File: src/rtl/instr_fetch_seq.sv
// Purpose : instruction fetch sequencer. It holds the PC and IR, issues imem reads and computes the next PC.
// Latency : 1 cycle from the first imem_req cycle to instr_valid. The next fetch starts on the edge after exec_done.
// Backpressure: imem_req and imem_addr are held stable until imem_ack. EXEC is held until exec_done.
//
// Ports:
//   clk, rst            - clock; synchronous active-high reset
//   NPCOp, IMM          - next-PC select (00/11 PLUS4, 01 BRANCH, 10 JUMP) and immediate field
//   exec_done           - core finished current instruction (sampled in EXEC only)
//   imem_req/addr/ack/rdata - instruction memory read handshake
//   instr, Op, Funct    - instruction register and its opcode/function slices
//   instr_valid         - IR holds the instruction at PC
//   PC                  - current program counter
//   fetch_err           - sticky fetch timeout flag
// Optional feature: define FETCH_TIMEOUT_EN to enable the 16-cycle fetch timeout and the HALT state.
module instr_fetch_seq (
  input  logic        clk,
  input  logic        rst,
  input  logic [1:0]  NPCOp,
  input  logic [25:0] IMM,
  input  logic        exec_done,
  output logic        imem_req,
  output logic [31:0] imem_addr,
  input  logic        imem_ack,
  input  logic [31:0] imem_rdata,
  output logic [31:0] instr,
  output logic [5:0]  Op,
  output logic [5:0]  Funct,
  output logic        instr_valid,
  output logic [31:0] PC,
  output logic        fetch_err
);

  localparam logic [31:0] RESET_PC = 32'h0000_3000;

  typedef enum logic [1:0] {
    IDLE  = 2'd0,
    FETCH = 2'd1,
    EXEC  = 2'd2,
    HALT  = 2'd3
  } state_t;

  state_t      state, state_nxt;
  logic [31:0] pc_q, ir_q;
  logic        pc_ld, ir_ld;
  logic [31:0] pc4, npc;

`ifdef FETCH_TIMEOUT_EN
  logic [4:0]  tmo_cnt, tmo_cnt_nxt;
  logic        err_q, err_set;
`endif

  // Next-PC arithmetic; all sums wrap modulo 2^32.
  always_comb begin
    pc4 = pc_q + 32'd4;
    case (NPCOp)
      2'b01:   npc = pc4 + {{14{IMM[15]}}, IMM[15:0], 2'b00};
      2'b10:   npc = {pc4[31:28], IMM, 2'b00};
      default: npc = pc4;
    endcase
  end

  always_ff @(posedge clk) begin
    if (rst) begin
      state <= IDLE;
      pc_q  <= RESET_PC;
      ir_q  <= 32'h0000_0000;
    end else begin
      state <= state_nxt;
      if (pc_ld) pc_q <= npc;
      if (ir_ld) ir_q <= imem_rdata;
    end
  end

`ifdef FETCH_TIMEOUT_EN
  always_ff @(posedge clk) begin
    if (rst) begin
      tmo_cnt <= 5'd0;
      err_q   <= 1'b0;
    end else begin
      tmo_cnt <= tmo_cnt_nxt;
      if (err_set) err_q <= 1'b1;
    end
  end
`endif

  always_comb begin
    state_nxt   = state;
    pc_ld       = 1'b0;
    ir_ld       = 1'b0;
    imem_req    = 1'b0;
    instr_valid = 1'b0;
`ifdef FETCH_TIMEOUT_EN
    tmo_cnt_nxt = tmo_cnt;
    err_set     = 1'b0;
`endif
    case (state)
      IDLE: begin
        state_nxt = FETCH;
`ifdef FETCH_TIMEOUT_EN
        tmo_cnt_nxt = 5'd0;
`endif
      end
      FETCH: begin
        imem_req = 1'b1;
        if (imem_ack) begin
          // An ack in the final waiting cycle still wins over the timeout.
          ir_ld     = 1'b1;
          state_nxt = EXEC;
        end
`ifdef FETCH_TIMEOUT_EN
        else begin
          tmo_cnt_nxt = tmo_cnt + 5'd1;
          // The count reaches 16 on this edge: this was the 16th cycle without an ack.
          if (tmo_cnt == 5'd15) begin
            state_nxt = HALT;
            err_set   = 1'b1;
          end
        end
`endif
      end
      EXEC: begin
        instr_valid = 1'b1;
        if (exec_done) begin
          pc_ld     = 1'b1;
          state_nxt = FETCH;
`ifdef FETCH_TIMEOUT_EN
          tmo_cnt_nxt = 5'd0;
`endif
        end
      end
      HALT: begin
        state_nxt = HALT;
      end
    endcase
  end

  assign imem_addr = pc_q;
  assign PC        = pc_q;
  assign instr     = ir_q;
  assign Op        = ir_q[31:26];
  assign Funct     = ir_q[5:0];

`ifdef FETCH_TIMEOUT_EN
  assign fetch_err = err_q;
`else
  assign fetch_err = 1'b0;
`endif

endmodule

File: config.mk
export PLATFORM = ihp-sg13g2
export DESIGN_NAME = instr_fetch_seq
export DESIGN_NICKNAME = d
export VERILOG_FILES = /design/src/rtl/instr_fetch_seq.sv
export SDC_FILE = /design/constraint.sdc
export NUM_CORES = 1
export LEC_CHECK = 0
export BUFFER_PORTS_ARGS = -buffer_cell sg13g2_buf_4
export CAP_MARGIN = 20
export CORE_ASPECT_RATIO = 1.5
export CORE_UTILIZATION = 60
export DETAILED_ROUTE_END_ITERATION = 6
export PLACE_DENSITY = 0.87
export SKIP_CTS_REPAIR_TIMING = 1
export SYNTH_ARGS = -nofsm -noshare
export SYNTH_HDL_FRONTEND = slang
export SYNTH_SLANG_ARGS = --single-unit
File: constraint.sdc
create_clock -name clk -period 3.5 [get_ports clk]
set_input_delay 0.7 -clock clk [delete_from_list [all_inputs] [get_ports clk]]
set_output_delay 0.7 -clock clk [all_outputs]
set_load 0.01 [all_outputs]
==> flow_results.org, run 1 <==
** Die
- Die Height :: 206 µm
- The die covers slightly above 30000 µm².
- Horizontal die dimension :: around 150 µm
- Total core area :: between 15000 and 20000 µm²
- The initial utilization of the core area, before any placement, comes to between 60% and 70%.
- The flow inserted 0 tap cells.
- Row generation in the floorplan step produced between 40 and 50 rows.
- Number of primary I/O pins :: between 150 and 200

** STA
- Max-slew violations :: 0
- Post-route setup slack :: 0.670 ns
- Setup skew after layout :: between 0.01 and 0.015 ns
- Slew at the pin closest to its max-slew limit :: approximately 0.46 ns
- Top achievable clock speed :: about 0.35 GHz
- RSZ-0062 raised after global routing :: no
- Number of max-fanout violations in the final report :: 1
- Final setup violation count :: 0
- Adding up every negative setup slack in the final design gives 0 ns.
- Final Hold Vio Count :: 0
- Final clock period utilization by the worst path :: around four fifths
- The smallest clock period supported by the final layout is computed as roughly 2.8 ns.
- Relative slew slack :: roughly 82%

** Final layout
- Number of fill cells :: roughly 890
- The library cells used most frequently in the layout, excluding fill and tap cells, are sg13g2_buf_4 (169), sg13g2_nand2_1 (143), sg13g2_a21oi_1 (89), sg13g2_buf_1 (85), sg13g2_nor2_1 (73).
- Of the cells placed in the final design, the portion with a size suffix greater than 1 is between 15 and 20%.
- The repair_antennas step left the layout with diodes totalling 0.
- The final layout contains around 1200 nets.
- The area growth from synthesis to layout is 25.4%.
- The library cell used most frequently in the layout, excluding fill and tap cells, is sg13g2_buf_4.

** Critical path
- Startpoint of the worst-slack reg-to-reg timing path :: PC[4]
- WS Path Type :: reg2reg
- Worst setup EP type :: flip-flop
- Startpoint type of the worst setup path :: flip-flop
- Crit-path max FO :: 8
- Worst R2R Path Depth :: 14
- Reg-to-reg critical path endpoint :: PC[23]
- Slack of the worst reg-to-reg path :: 0.67 ns
- Worst Setup SP :: PC[4]
- In this run the worst setup path terminates at PC[23].
- Endpoint arrival time on the critical path :: ~3 ns
- STA puts the critical path data required time at 3.66 ns.

** Clock tree
- TritonCTS built the clock tree.
- The later pin in the worst-skew pair is clocked with a latency of approximately 0.3 ns.
- After clock tree synthesis, the clock-pin slew on the worst setup and hold paths is 0.03 ns.
- The clock passes through at most 2 buffers.
- Clock Tree Root :: sg13g2_buf_8
- Total number of H-tree levels :: 4
- Number of buffers inserted during clock tree synthesis :: 17
- Clock Sink Count :: 64

** Synth
- Primary FF master, synth :: sg13g2_dfrbpq_1
- Share of Yosys cell area claimed by the top area cell type :: about 27%
- Largest cells by area after synthesis :: sg13g2_dfrbpq_1 (27%), sg13g2_nand2_1 (8.9%), sg13g2_buf_1 (7.0%)
- Per-instance average area after synthesis :: between 10 and 15 µm²
- Synthesis instantiated 43 different standard cells from the library.
- Count of yosys warnings during synthesis :: 1
- #FFs+latches synth :: 64
- Summing the sequential cell areas from Yosys gives a little over a quarter of the chip area.
- Post-synth design cell area :: between 10000 and 15000 µm²
- Post-synthesis instance total :: between 900 and 1000
- Synth area leader :: sg13g2_dfrbpq_1

** Outcome
- The final reports fail on fanout limit.
- Outcome :: complete, but fails checks

** Global route
- Number of antenna violations at the first check in global routing :: 0
- Entering global routing, the biggest net connects 17 pins.
- Global routing used a little over an eighth of the available tracks.
- Summed over all layers, the global routing overflow is 0.
- The via count of the first global-routing pass is about 6700.
- The first global-routing pass estimated ~47000 µm of wire.

** Min path
- The worst hold path belongs to the class reg2reg.

** Power and ir drop
- P_leak :: between 300 and 400 nW
- Max IR drop VDD :: ~0.0033 V
- Pwr/cell area :: ~160 nW/µm²
- After layout, the design draws a total of between 2 and 2.5 mW.

** Placed design
- Half-perimeter wire length of the detailed placement result :: 24200 µm
- The congestion estimate from routability-driven global placement came to approximately 0.53.
- IO buf count :: roughly 170
- Post-Place Setup Slack :: ~0.56 ns

** Routing
- Routed wire length per instance :: 26.7 µm
- Vias after detailed routing :: approximately 7400
- Pre-Repair DR Iteration Count :: 5
- After detailed routing, the number of vias per cell comes to about 6.5.
- For this run, design rule violations remaining after detail routing come to 0.
- For this block, the initial DRC count from the detailed router was slightly below 700.
- Aggregate routed wire length :: 30700 µm
- The detail route stage leaves a number of antenna-violating nets equal to 0.

** Job
- Max-cap violations in this run came to 0.
==> registers in the layout (all words and copies together), names as in the netlist <==
signal,cells
PC,30
state,2
instr,32
==> worst max-delay path, cell delays in order, from the launching register on <==
cell             delay [ns]
sg13g2_dfrbpq_1        0.26
sg13g2_and4_2          0.29
sg13g2_buf_1           0.19
sg13g2_nand2_1         0.17
sg13g2_a221oi_1        0.19
sg13g2_nand4_1         0.15
sg13g2_a22oi_1         0.27
sg13g2_or4_1           0.20
sg13g2_nand4_1         0.12
sg13g2_nand3_1         0.17
sg13g2_buf_1           0.22
sg13g2_nand3_1         0.12
sg13g2_a21oi_1         0.11
sg13g2_xnor2_1         0.09
sg13g2_a221oi_1        0.14
==> worst min path at each step <==
stage                         start  cells past startpoint  slack (ns)         to
after floorplan           instr[10]                      2        0.30  instr[10]
after global placement    instr[25]                      2        0.29  instr[25]
after detailed placement  instr[11]                      2        0.29  instr[11]
after CTS                 instr[11]                      2        0.30  instr[11]
after global routing      instr[21]                      2        0.32  instr[21]
final                     instr[21]                      2        0.30  instr[21]
==> synth_stat cells (2+ instances only) <==
library cell	n
sg13g2_nand2_1	143
sg13g2_buf_1	113
sg13g2_a21oi_1	89
sg13g2_nor2_1	73
sg13g2_o21ai_1	69
sg13g2_dfrbpq_1	64
sg13g2_nand3_1	37
sg13g2_xnor2_1	34
sg13g2_inv_1	32
sg13g2_a22oi_1	29
sg13g2_nor3_1	26
sg13g2_a221oi_1	24
sg13g2_nand4_1	23
sg13g2_and2_1	22
sg13g2_or2_1	15
sg13g2_buf_4	14
sg13g2_and3_1	13
sg13g2_nand2b_1	13
sg13g2_a21o_1	11
sg13g2_mux2_1	11
sg13g2_nor2b_1	11
sg13g2_xor2_1	11
sg13g2_buf_2	10
sg13g2_nor4_1	10
sg13g2_and4_1	8
sg13g2_nand3b_1	8
sg13g2_buf_8	7
sg13g2_a21oi_2	6
sg13g2_nor4_2	6
sg13g2_or3_1	6
sg13g2_or4_1	4
sg13g2_nor3_2	3
sg13g2_inv_2	2
sg13g2_nand2_2	2
==> metal layers <==
layer	global-route usage, %	routed length (µm)	vias up
Metal1	-	-	3623
Metal2	36.3	15700	3382
Metal3	17.8	12300	431
Metal4	0.881	2740	0
Metal5	0	0	-
==> layout make-up <==
class | instances | area [µm²] | area share (%)
Multi-Input combinational cell | 713 | 7050 | 48.0
Sequential cell | 64 | 3140 | 21.3
Timing Repair Buffer | 254 | 3070 | 20.9
Clock buffer | 17 | 749 | 5.10
Tie cell | 69 | 501 | 3.41
Inverter | 34 | 189 | 1.28
==> cells by family (layout without fill, tap and decap cells) <==
| group | count (synthesis) | in the layout | share of synthesized area, % |
|---|---|---|---|
| mux | 12 | 12 | 2.03 |
| other cells | 2 | 69 | 0.124 |
| flops | 64 | 64 | 26.8 |
| buf+inv | 179 | 305 | 12.9 |
| xor+xnor | 45 | 45 | 5.58 |
| simple gates | 428 | 428 | 32.8 |
| compound gates | 228 | 228 | 19.8 |
==> stage by stage <==
| step | hold slack, ns | util, % | instances | area, µm² |
|---|---|---|---|---|
| 6_report | 0.298 | 77.7 | 1151 | 14700 |
| 3_5_place_dp | 0.293 | 73.7 | 1134 | 13900 |
| 4_1_cts | 0.300 | 77.7 | 1151 | 14700 |
| 5_1_grt | 0.318 | 77.7 | 1151 | 14700 |
| 3_3_place_gp | 0.288 | 73.7 | 1134 | 13900 |
| 2_1_floorplan | 0.303 | - | 1025 | 12200 |
==> where the power goes <==
part	total [mW]	switching [mW]	internal, mW
Combinational	0.340	0.189	0.151
Sequential	1.04	0.0165	1.02
Clock	0.955	0.272	0.683
Power figures use the tool's default switching activity.
==> inputs of run 2 (changes only) <==
--- a/config.mk
+++ b/config.mk
@@ -5,12 +5,13 @@
 export SDC_FILE = /design/constraint.sdc
 export NUM_CORES = 1
 export LEC_CHECK = 0
+export ABC_AREA = 1
 export BUFFER_PORTS_ARGS = -buffer_cell sg13g2_buf_4
 export CAP_MARGIN = 20
 export CORE_ASPECT_RATIO = 1.5
-export CORE_UTILIZATION = 60
+export CORE_UTILIZATION = 53
 export DETAILED_ROUTE_END_ITERATION = 6
-export PLACE_DENSITY = 0.87
+export PLACE_DENSITY = 0.82
 export SKIP_CTS_REPAIR_TIMING = 1
 export SYNTH_ARGS = -nofsm -noshare
 export SYNTH_HDL_FRONTEND = slang
==> constraint.sdc (replaced) <==
create_clock -name clk -period 2.8 [get_ports clk]
set_input_delay 0.56 -clock clk [delete_from_list [all_inputs] [get_ports clk]]
set_output_delay 0.56 -clock clk [all_outputs]
set_load 0.01 [all_outputs]
==> run 2 against run 1 <==
  * Critical endpoint is now PC[29]
  * Clock power up 34%
  * The run ends with fanout limit, setup timing unresolved
  * Non-clock buffer count grew 103
  * Hold slack improved by 0.028 ns
  * Critical path type unchanged
  * Synthesized cell count decreased by 26%
  * Global-route usage is 1.0 points lower
  * Largest cell class unchanged
==> flow_results.org, run 2 <==
** Synth
- The share of Yosys cell area claimed by the top area cell type was 36.2% (was 26.8%).
- Synth area leader :: sg13g2_dfrbpq_1 (unchanged)
- Per-instance average area after synthesis :: 12.2 µm² (about the same)
- The number of standard cells after synthesis is 710 (was 958).
- Sequential fraction of the synthesis area :: 36.2% (was 26.8%)
- Count of yosys warnings during synthesis :: 1 (unchanged)
- Synth top cells by count: sg13g2_inv_1 (98), sg13g2_nand2_1 (89), sg13g2_buf_1 (74) (was sg13g2_nand2_1 (143), sg13g2_buf_1 (113), sg13g2_a21oi_1 (89)).
- The most used standard cell by instance count after synthesis was sg13g2_inv_1 (was sg13g2_nand2_1).
- Number of distinct standard cells referenced by the synthesized netlist :: 30 (was 43)
- Post-synth design cell area :: 8660 µm² (was 11700 µm²)
- Largest cells by area after synthesis: sg13g2_dfrbpq_1 (36%), sg13g2_a21oi_1 (7.5%), sg13g2_nand2_1 (7.5%) (was sg13g2_dfrbpq_1 (27%), sg13g2_nand2_1 (8.9%), sg13g2_buf_1 (7.0%)).
- The flip-flop cell with the highest count after synthesis is sg13g2_dfrbpq_1 (unchanged).
- The total of flip-flops plus latches after synthesis is 64 (unchanged).

** Critical path
- Worst R2R Path Depth :: 34 (was 14)
- The data arrival time of the critical path came to 3.42 ns (was 2.99 ns).
- Crit-path max FO :: 4 (was 8)
- Worst setup EP type :: flip-flop (unchanged)
- Data required time of the worst path :: 2.96 ns (was 3.66 ns)
- The startpoint class of the critical path was a flip-flop (unchanged).
- The startpoint-to-endpoint class of the critical path is reg2reg (unchanged).
- The critical-path cell with the highest stage delay is sg13g2_dfrbpq_2 (was sg13g2_and4_2).
- Critical Path Max Stage Delay :: 0.18 ns (was 0.29 ns)
- Cell seen most often among critical-path stages :: sg13g2_nand2_2

** Final layout
- Layout overhead on the synthesized area :: 54.9% (was 25.4%)
- Highest-count cells in the layout ignoring fill and taps :: sg13g2_buf_1 (193), sg13g2_buf_4 (170), sg13g2_inv_1 (93), sg13g2_nand2_1 (72), sg13g2_o21ai_1 (68) (was sg13g2_buf_4 (169), sg13g2_nand2_1 (143), sg13g2_a21oi_1 (89), sg13g2_buf_1 (85), sg13g2_nor2_1 (73))
- Number of non-filler instances in the completed layout :: 1087 (was 1151)
- The flip-flop count of the largest register after layout is 32 (unchanged).
- The most common cell after layout, fill and taps aside was sg13g2_buf_1 (was sg13g2_buf_4).
- Layout Cell Area excl Fill :: 13400 µm² (was 14700 µm²)
- Share of post-route cells with drive strength above 1 :: 24.0% (was 18.2%)
- Antenna diode count :: 0 (unchanged)
- Final core occ :: 83.5% (was 77.7%)
- Layout Nets :: 1139 (was 1217)
- The number of filler cells placed in the layout was 641 (was 885).

** STA
- Max-slew violations :: 0 (unchanged)
- RSZ-0062 raised after global routing :: yes (was no)
- Number of max-fanout violations in the final report :: 1 (unchanged)
- The hold slack was 0.326 ns (was 0.298 ns).
- The highest clock rate is 0.307 GHz (was 0.353 GHz).
- The final critical-path required period is 3.26 ns (was 2.83 ns).
- The setup violation total in the final timing report came to 9 (was 0).
- The smallest setup slack after layout came to -0.461 ns (was 0.670 ns).
- Relative slew slack :: 83.3% (was 81.8%)
- The number of hold violations in the final report is 0 (unchanged).
- Slew at the pin closest to its max-slew limit :: 0.420 ns (was 0.456 ns)
- The final critical-path share of the clock period was 116% (was 80.9%).
- The largest clock skew in the final design is 0.00559 ns (was 0.0130 ns).

** Placed design
- Cell Count Post-Placement :: 1033 (was 1134)
- The post-placement setup slack was -0.357 ns (was 0.559 ns).
- Half-perimeter wire length of the detailed placement result :: 19100 µm (was 24200 µm)
- Placer Congestion :: 0.597 (was 0.530)
- IO buf count :: 169 (unchanged)
- The instance area at placement came to 12200 µm² (was 13900 µm²).

** Power and ir drop
- Max IR drop VDD :: 0.00915 V (was 0.00327 V)
- The leakage power of the design came to 286 nW (was 365 nW).
- The total power divided by cell area is 225 nW/µm² (was 159 nW/µm²).

** Global route
- The overall routing resource usage was 12.2% (was 13.2%).
- Largest net degree at the start of global routing :: 17 (unchanged)
- The total overflow reported by the global router is 0 (unchanged).
- The number of antenna violations at the first check in global routing came to 0 (unchanged).
- The global-route wire length before repair is 37100 µm (was 46700 µm).
- Vias in the first global route :: 5620 (was 6738)

** Job
- The max-cap violation count came to 0 (unchanged).

** Outcome
- Violations in the final reports :: fanout limit, setup timing (was fanout limit)
- Outcome: complete, but fails checks (unchanged).

** Die
- The area of the die was 26700 µm² (was 30700 µm²).
- The boundary pin count is 175 (unchanged).
- Total core area :: 16100 µm² (was 18900 µm²)
- Die Height :: 192 µm (was 206 µm)
- The inserted tap cell count came to 0 (unchanged).
- Initial core utilization :: 53.9% (was 61.9%)
- The x dimension of the die was 139 µm (was 149 µm).
- The placement row count was 41 (was 44).

** Routing
- The average wire per standard cell is 22.6 µm (was 26.7 µm).
- Aggregate routed wire length :: 24500 µm (was 30700 µm)
- The post-detailed-route via-to-cell ratio is 5.44 (was 6.46).
- Count of nets left with antenna violations after detail routing :: 0 (unchanged)
- Vias after detailed routing :: 5908 (was 7436)
- Pre-Repair DR Iteration Count :: 5 (unchanged)
- The post-route DRC violation count was 0 (unchanged).
- The first-iteration detailed-routing DRC count was 447 (was 674).

** Min path
- The hold path depth was 2 (unchanged).
- Worst hold path type :: reg2reg (unchanged)

** Clock tree
- Clock network latency to the later pin of the worst-skew pair :: 0.29 ns (was 0.30 ns)
- The clock tree from TritonCTS is done (unchanged).
- Clock Tree Root :: sg13g2_buf_8 (unchanged)
- The total clock buffers created by CTS was 17 (unchanged).
- The level count of the clock H-tree is 4 (unchanged).
- Clock Sink Count :: 64 (unchanged)
- The number of buffers on the longest clock path is 2 (unchanged).
- The register clock-pin slew on the reported worst setup and hold paths came to 0.03 ns (about the same).
run 2: per-layer routing:
| metal | GRT usage [%] | routed length [µm] | vias to the layer above | share of wire, % |
|---|---|---|---|---|
| Metal3 | 16.2 | 9260 | 310 | 38 |
| Metal4 | 1.77 | 1900 | 4 | 7.8 |
| Metal2 | 33.3 | 13400 | 2604 | 54 |
| Metal1 | - | - | 2990 | - |
| Metal5 | 0 | 9 | - | 0.037 |
run 2: kinds of logic (layout without fill, tap and decap cells):
kind of cell	after synthesis	in the layout	synth area share [%]
and+or+nand+nor	263	263	25.4
buffers and inverters	177	487	12.9
AOI/OAI and AO/OA	167	167	19.1
DFF	64	64	36.2
xor gates and xnor gates	37	37	6.20
other	2	69	0.168
run 2: area by class of cell:
cell class | instances | area [µm²] | share of cell area [%]
inverter | 99 | 550 | 4.10
multi-input combinational | 467 | 4520 | 33.7
clock buffer | 31 | 851 | 6.34
tie | 69 | 501 | 3.73
timing repair buffer | 357 | 3850 | 28.7
sequential | 64 | 3140 | 23.4
run 2: worst paths after layout:
kind                  from       end  slack (ns)
hold / removal    state[0]  state[1]        0.33
setup reg to reg     PC[2]    PC[29]       -0.46
setup / recovery     PC[2]    PC[29]       -0.46
hold reg to reg   state[0]  state[1]        0.33
run 2: power by group:
group / internal, mW / switching, mW / total [mW]
clock network: 0.910 / 0.369 / 1.28
registers: 1.30 / 0.0255 / 1.32
logic: 0.201 / 0.218 / 0.419
run 2: through the flow:
stage | power, mW | setup TNS, ns
6_report | 3.02 | -2.49
5_1_grt | 3.12 | -5.14
4_1_cts | 3.01 | -1.11
3_5_place_dp | 1.73 | -1.80
3_3_place_gp | 1.71 | -0.808
2_1_floorplan | 1.52 | -0.673
run 2: critical path: cells and delay by family, from the launching register on:
family                 cells  cell delay [ns]
flip-flops                 1             0.18
AO/OA/AOI/OAI              3             0.26
XOR/XNOR                   2             0.26
AND/OR/NAND/NOR           23             1.93
buffers and inverters      6             0.51
==> inputs of run 3 (changes only) <==
==> constraint.sdc (replaced) <==
create_clock -name clk -period 2.8 [get_ports clk]
set_input_delay 0.28 -clock clk [delete_from_list [all_inputs] [get_ports clk]]
set_output_delay 0.28 -clock clk [all_outputs]
set_load 0.01 [all_outputs]
==> run 3 against run 2 <==
  * Final area is 1.2% lower
  * Hold slack worse by 0.18 ns
  * Final cell count is 1.8% lower
  * Clock power hardly changed
  * Sequential power hardly changed
  * Global-route usage hardly changed
  * Maximum frequency is 4.0% higher
  * Flip-flop and latch count stayed put
  * Power hardly changed
  * Register-to-register slack better by 0.13 ns
  * Critical path type unchanged
  * The run still ends with fanout limit, setup timing unresolved
  * First-iteration DRC count is 29% higher
  * Critical path depth is 2 lower
==> flow_results.org, run 3 (synthesis gave the netlist of run 2 again) <==
** Global route
- Aggregate global routing overflow :: 0 (unchanged)
- First-pass GRT wire length :: 36700 µm (was 37100 µm)
- The busiest layer in global routing was Metal2 (unchanged).
- Metal2 Use GR :: 33.9% (was 33.3%)
- The global routing Metal4 resource utilization is 1.28% (was 1.77%).
- Largest net degree at the start of global routing :: 17 (unchanged)
- Number of antenna violations at the first check in global routing :: 0 (unchanged)
- Metal3 routing resource usage after global routing :: 16.2% (about the same)
- Vias in the first global route :: 5497 (was 5620)
- GRT Resource Usage Total :: 12.2% (about the same)

** STA
- The smallest setup slack after layout was -0.334 ns (was -0.461 ns).
- The number of max-fanout violations in the final report was 1 (unchanged).
- The hold slack came to 0.147 ns (was 0.326 ns).
- Max-slew violations :: 0 (unchanged)
- The setup violation total in the final timing report is 9 (unchanged).
- Slew at the pin closest to its max-slew limit :: 0.322 ns (was 0.420 ns)
- Relative slew slack :: 87.2% (was 83.3%)
- RSZ-0062 raised after global routing: yes (unchanged).
- Final clock period utilization by the worst path :: 112% (was 116%)
- The number of hold violations in the final report came to 0 (unchanged).
- The largest clock skew in the final design was 0.00859 ns (was 0.00559 ns).
- Shortest period the worst path allows :: 3.13 ns (was 3.26 ns)
- Post-Route Setup TNS :: -1.79 ns (was -2.49 ns)
- The highest clock rate is 0.319 GHz (was 0.307 GHz).

** Final layout
- The synthesis-to-layout area growth was 53.1% (was 54.9%).
- Antenna diode count :: 0 (unchanged)
- Number of flip-flops in the largest register :: 32 (unchanged)
- Share of post-route cells with drive strength above 1 :: 24.2% (was 24.0%)
- Final core occ :: 82.5% (was 83.5%)
- Highest-count cells in the layout ignoring fill and taps: sg13g2_buf_1 (169), sg13g2_buf_4 (169), sg13g2_inv_1 (98), sg13g2_nand2_1 (75), sg13g2_o21ai_1 (68) (was sg13g2_buf_1 (193), sg13g2_buf_4 (170), sg13g2_inv_1 (93), sg13g2_nand2_1 (72), sg13g2_o21ai_1 (68)).
- Number of fill cells :: 639 (was 641)
- Layout Nets :: 1118 (was 1139)

** Die
- Total core area :: 16100 µm² (unchanged)
- The area of the die was 26700 µm² (unchanged).
- Initial core utilization :: 53.9% (unchanged)
- Number of primary I/O pins :: 175 (unchanged)
- Number of placement rows :: 41 (unchanged)
- The x dimension of the die came to 139 µm (unchanged).
- The inserted tap cell count was 0 (unchanged).
- The vertical die dimension came to 192 µm (unchanged).

** Routing
- Drt via density :: 5.42 (was 5.44)
- The first-iteration detailed-routing DRC count came to 578 (was 447).
- The average wire per standard cell is 22.6 µm (about the same).
- Pre-Repair DR Iteration Count :: 4 (was 5)
- The total via count after detailed routing is 5787 (was 5908).
- Count of nets left with antenna violations after detail routing :: 0 (unchanged)
- Aggregate routed wire length :: 24200 µm (was 24500 µm)
- The post-route DRC violation count is 0 (unchanged).

** Placed design
- The count of port buffers added during placement came to 169 (unchanged).
- Placer Congestion :: 0.603 (was 0.597)
- The HPWL after detailed placement was 19000 µm (was 19100 µm).
- The post-placement setup slack came to -0.223 ns (was -0.357 ns).

** Critical path
- The data arrival time of the critical path came to 3.30 ns (was 3.42 ns).
- Startpoint of the worst-slack reg-to-reg timing path :: PC[4] (was PC[2])
- Data required time of the worst path :: 2.97 ns (was 2.96 ns)
- The worst reg2reg path endpoint is PC[30] (was PC[29]).
- The startpoint-to-endpoint class of the critical path is reg2reg (unchanged).
- The delay of the slowest cell on the worst path is 0.19 ns (was 0.18 ns).
- The number of cells on the worst reg-to-reg path is 32 (was 34).
- Worst setup EP type :: flip-flop (unchanged)
- Crit-path max FO :: 3 (was 4)
- Slack of the worst reg-to-reg path :: -0.33 ns (was -0.46 ns)
- Cell seen most often among critical-path stages :: sg13g2_nand2_2 (unchanged)
- Crit path capture :: PC[30] (was PC[29])
- The startpoint class of the critical path was a flip-flop (unchanged).
- Worst Setup SP :: PC[4] (was PC[2])
- Max stage delay cell, worst path :: sg13g2_dfrbpq_1 (was sg13g2_dfrbpq_2)

** Power and ir drop
- The share of total power consumed by net switching came to 20.1% (was 20.3%).
- Cell internal pwr :: 2.41 mW (about the same)
- P_leak :: 295 nW (was 286 nW)
- The share of total power in sequential cells was 43.8% (was 43.7%).
- The switching power total came to 607 µW (was 613 µW).
- Max IR drop VDD :: 0.00372 V (was 0.00915 V)
- The combinational share of power is 13.8% (was 13.9%).
- Pwr/cell area :: 227 nW/µm² (was 225 nW/µm²)
- The clock share of power is 42.4% (about the same).

** Outcome
- Outcome :: complete, but fails checks (unchanged)
- Violations in the final reports :: fanout limit, setup timing (unchanged)

** Min path
- Worst hold path type :: in2reg (was reg2reg)
- The hold path depth was 3 (was 2).

** Clock tree
- Clock Tree Root :: sg13g2_buf_8 (unchanged)
- Clock Sink Count :: 64 (unchanged)
- The clock tree from TritonCTS is done (unchanged).
- The register clock-pin slew on the reported worst setup and hold paths was 0.03 ns (about the same).
- Number of buffers inserted during clock tree synthesis :: 17 (unchanged)
- The level count of the clock H-tree was 4 (unchanged).
- The clock insertion delay at the later pin of the skew report is 0.30 ns (was 0.29 ns).
- CTS Buffer Depth :: 2 (unchanged)

** Job
- Max-cap violation count :: 0 (unchanged)
[run 3: per-stage QoR]
| step | std cells | cell area (µm²) | power, mW |
|---|---|---|---|
| 2_1_floorplan | 777 | 9160 | 1.52 |
| 3_3_place_gp | 1012 | 12100 | 1.71 |
| 3_5_place_dp | 1012 | 12100 | 1.72 |
| 4_1_cts | 1044 | 12900 | 3.01 |
| 5_1_grt | 1067 | 13300 | 3.12 |
| 6_report | 1067 | 13300 | 3.02 |
[run 3: per-layer routing]
layer   share of wire (%)  wire (µm)
Metal3                 38       9090
Metal5              0.012          3
Metal2                 55      13300
Metal4                7.5       1820
[run 3: worst min path at each step]
| stage | from | slack (ns) | to |
|---|---|---|---|
| floorplan | state[0] | 0.29 | state[1] |
| global placement | state[0] | 0.30 | state[1] |
| detailed placement | state[0] | 0.32 | state[1] |
| CTS | imem_rdata[0] | 0.13 | instr[0] |
| global route | imem_rdata[29] | 0.13 | instr[29] |
| finish | imem_rdata[31] | 0.15 | instr[31] |
[run 3: worst max-delay path, delay by kind of cell, from the launching register on]
family / cells / cell delay (ns)
flip-flops: 1 / 0.19
XOR/XNOR: 2 / 0.33
AO/OA/AOI/OAI: 1 / 0.07
AND/OR/NAND/NOR: 28 / 2.29
buffers and inverters: 1 / 0.10
[run 3: final cells by class]
type	count	area, µm²	share of cell area (%)
multi-input cells	467	4520	34.1
clock buffers	32	858	6.47
inverters	99	541	4.08
tie cells	69	501	3.78
flip-flops and latches	64	3140	23.7
repair buffers	336	3700	27.9
[run 3: power groups by stage]
stage	clock network (mW)	logic, mW	registers (mW)
final	1.28	0.417	1.32
after global routing	1.34	0.454	1.33
after CTS	1.29	0.398	1.32
after detailed placement	0	0.393	1.33
after global placement	0	0.381	1.33
after floorplan	0	0.184	1.33
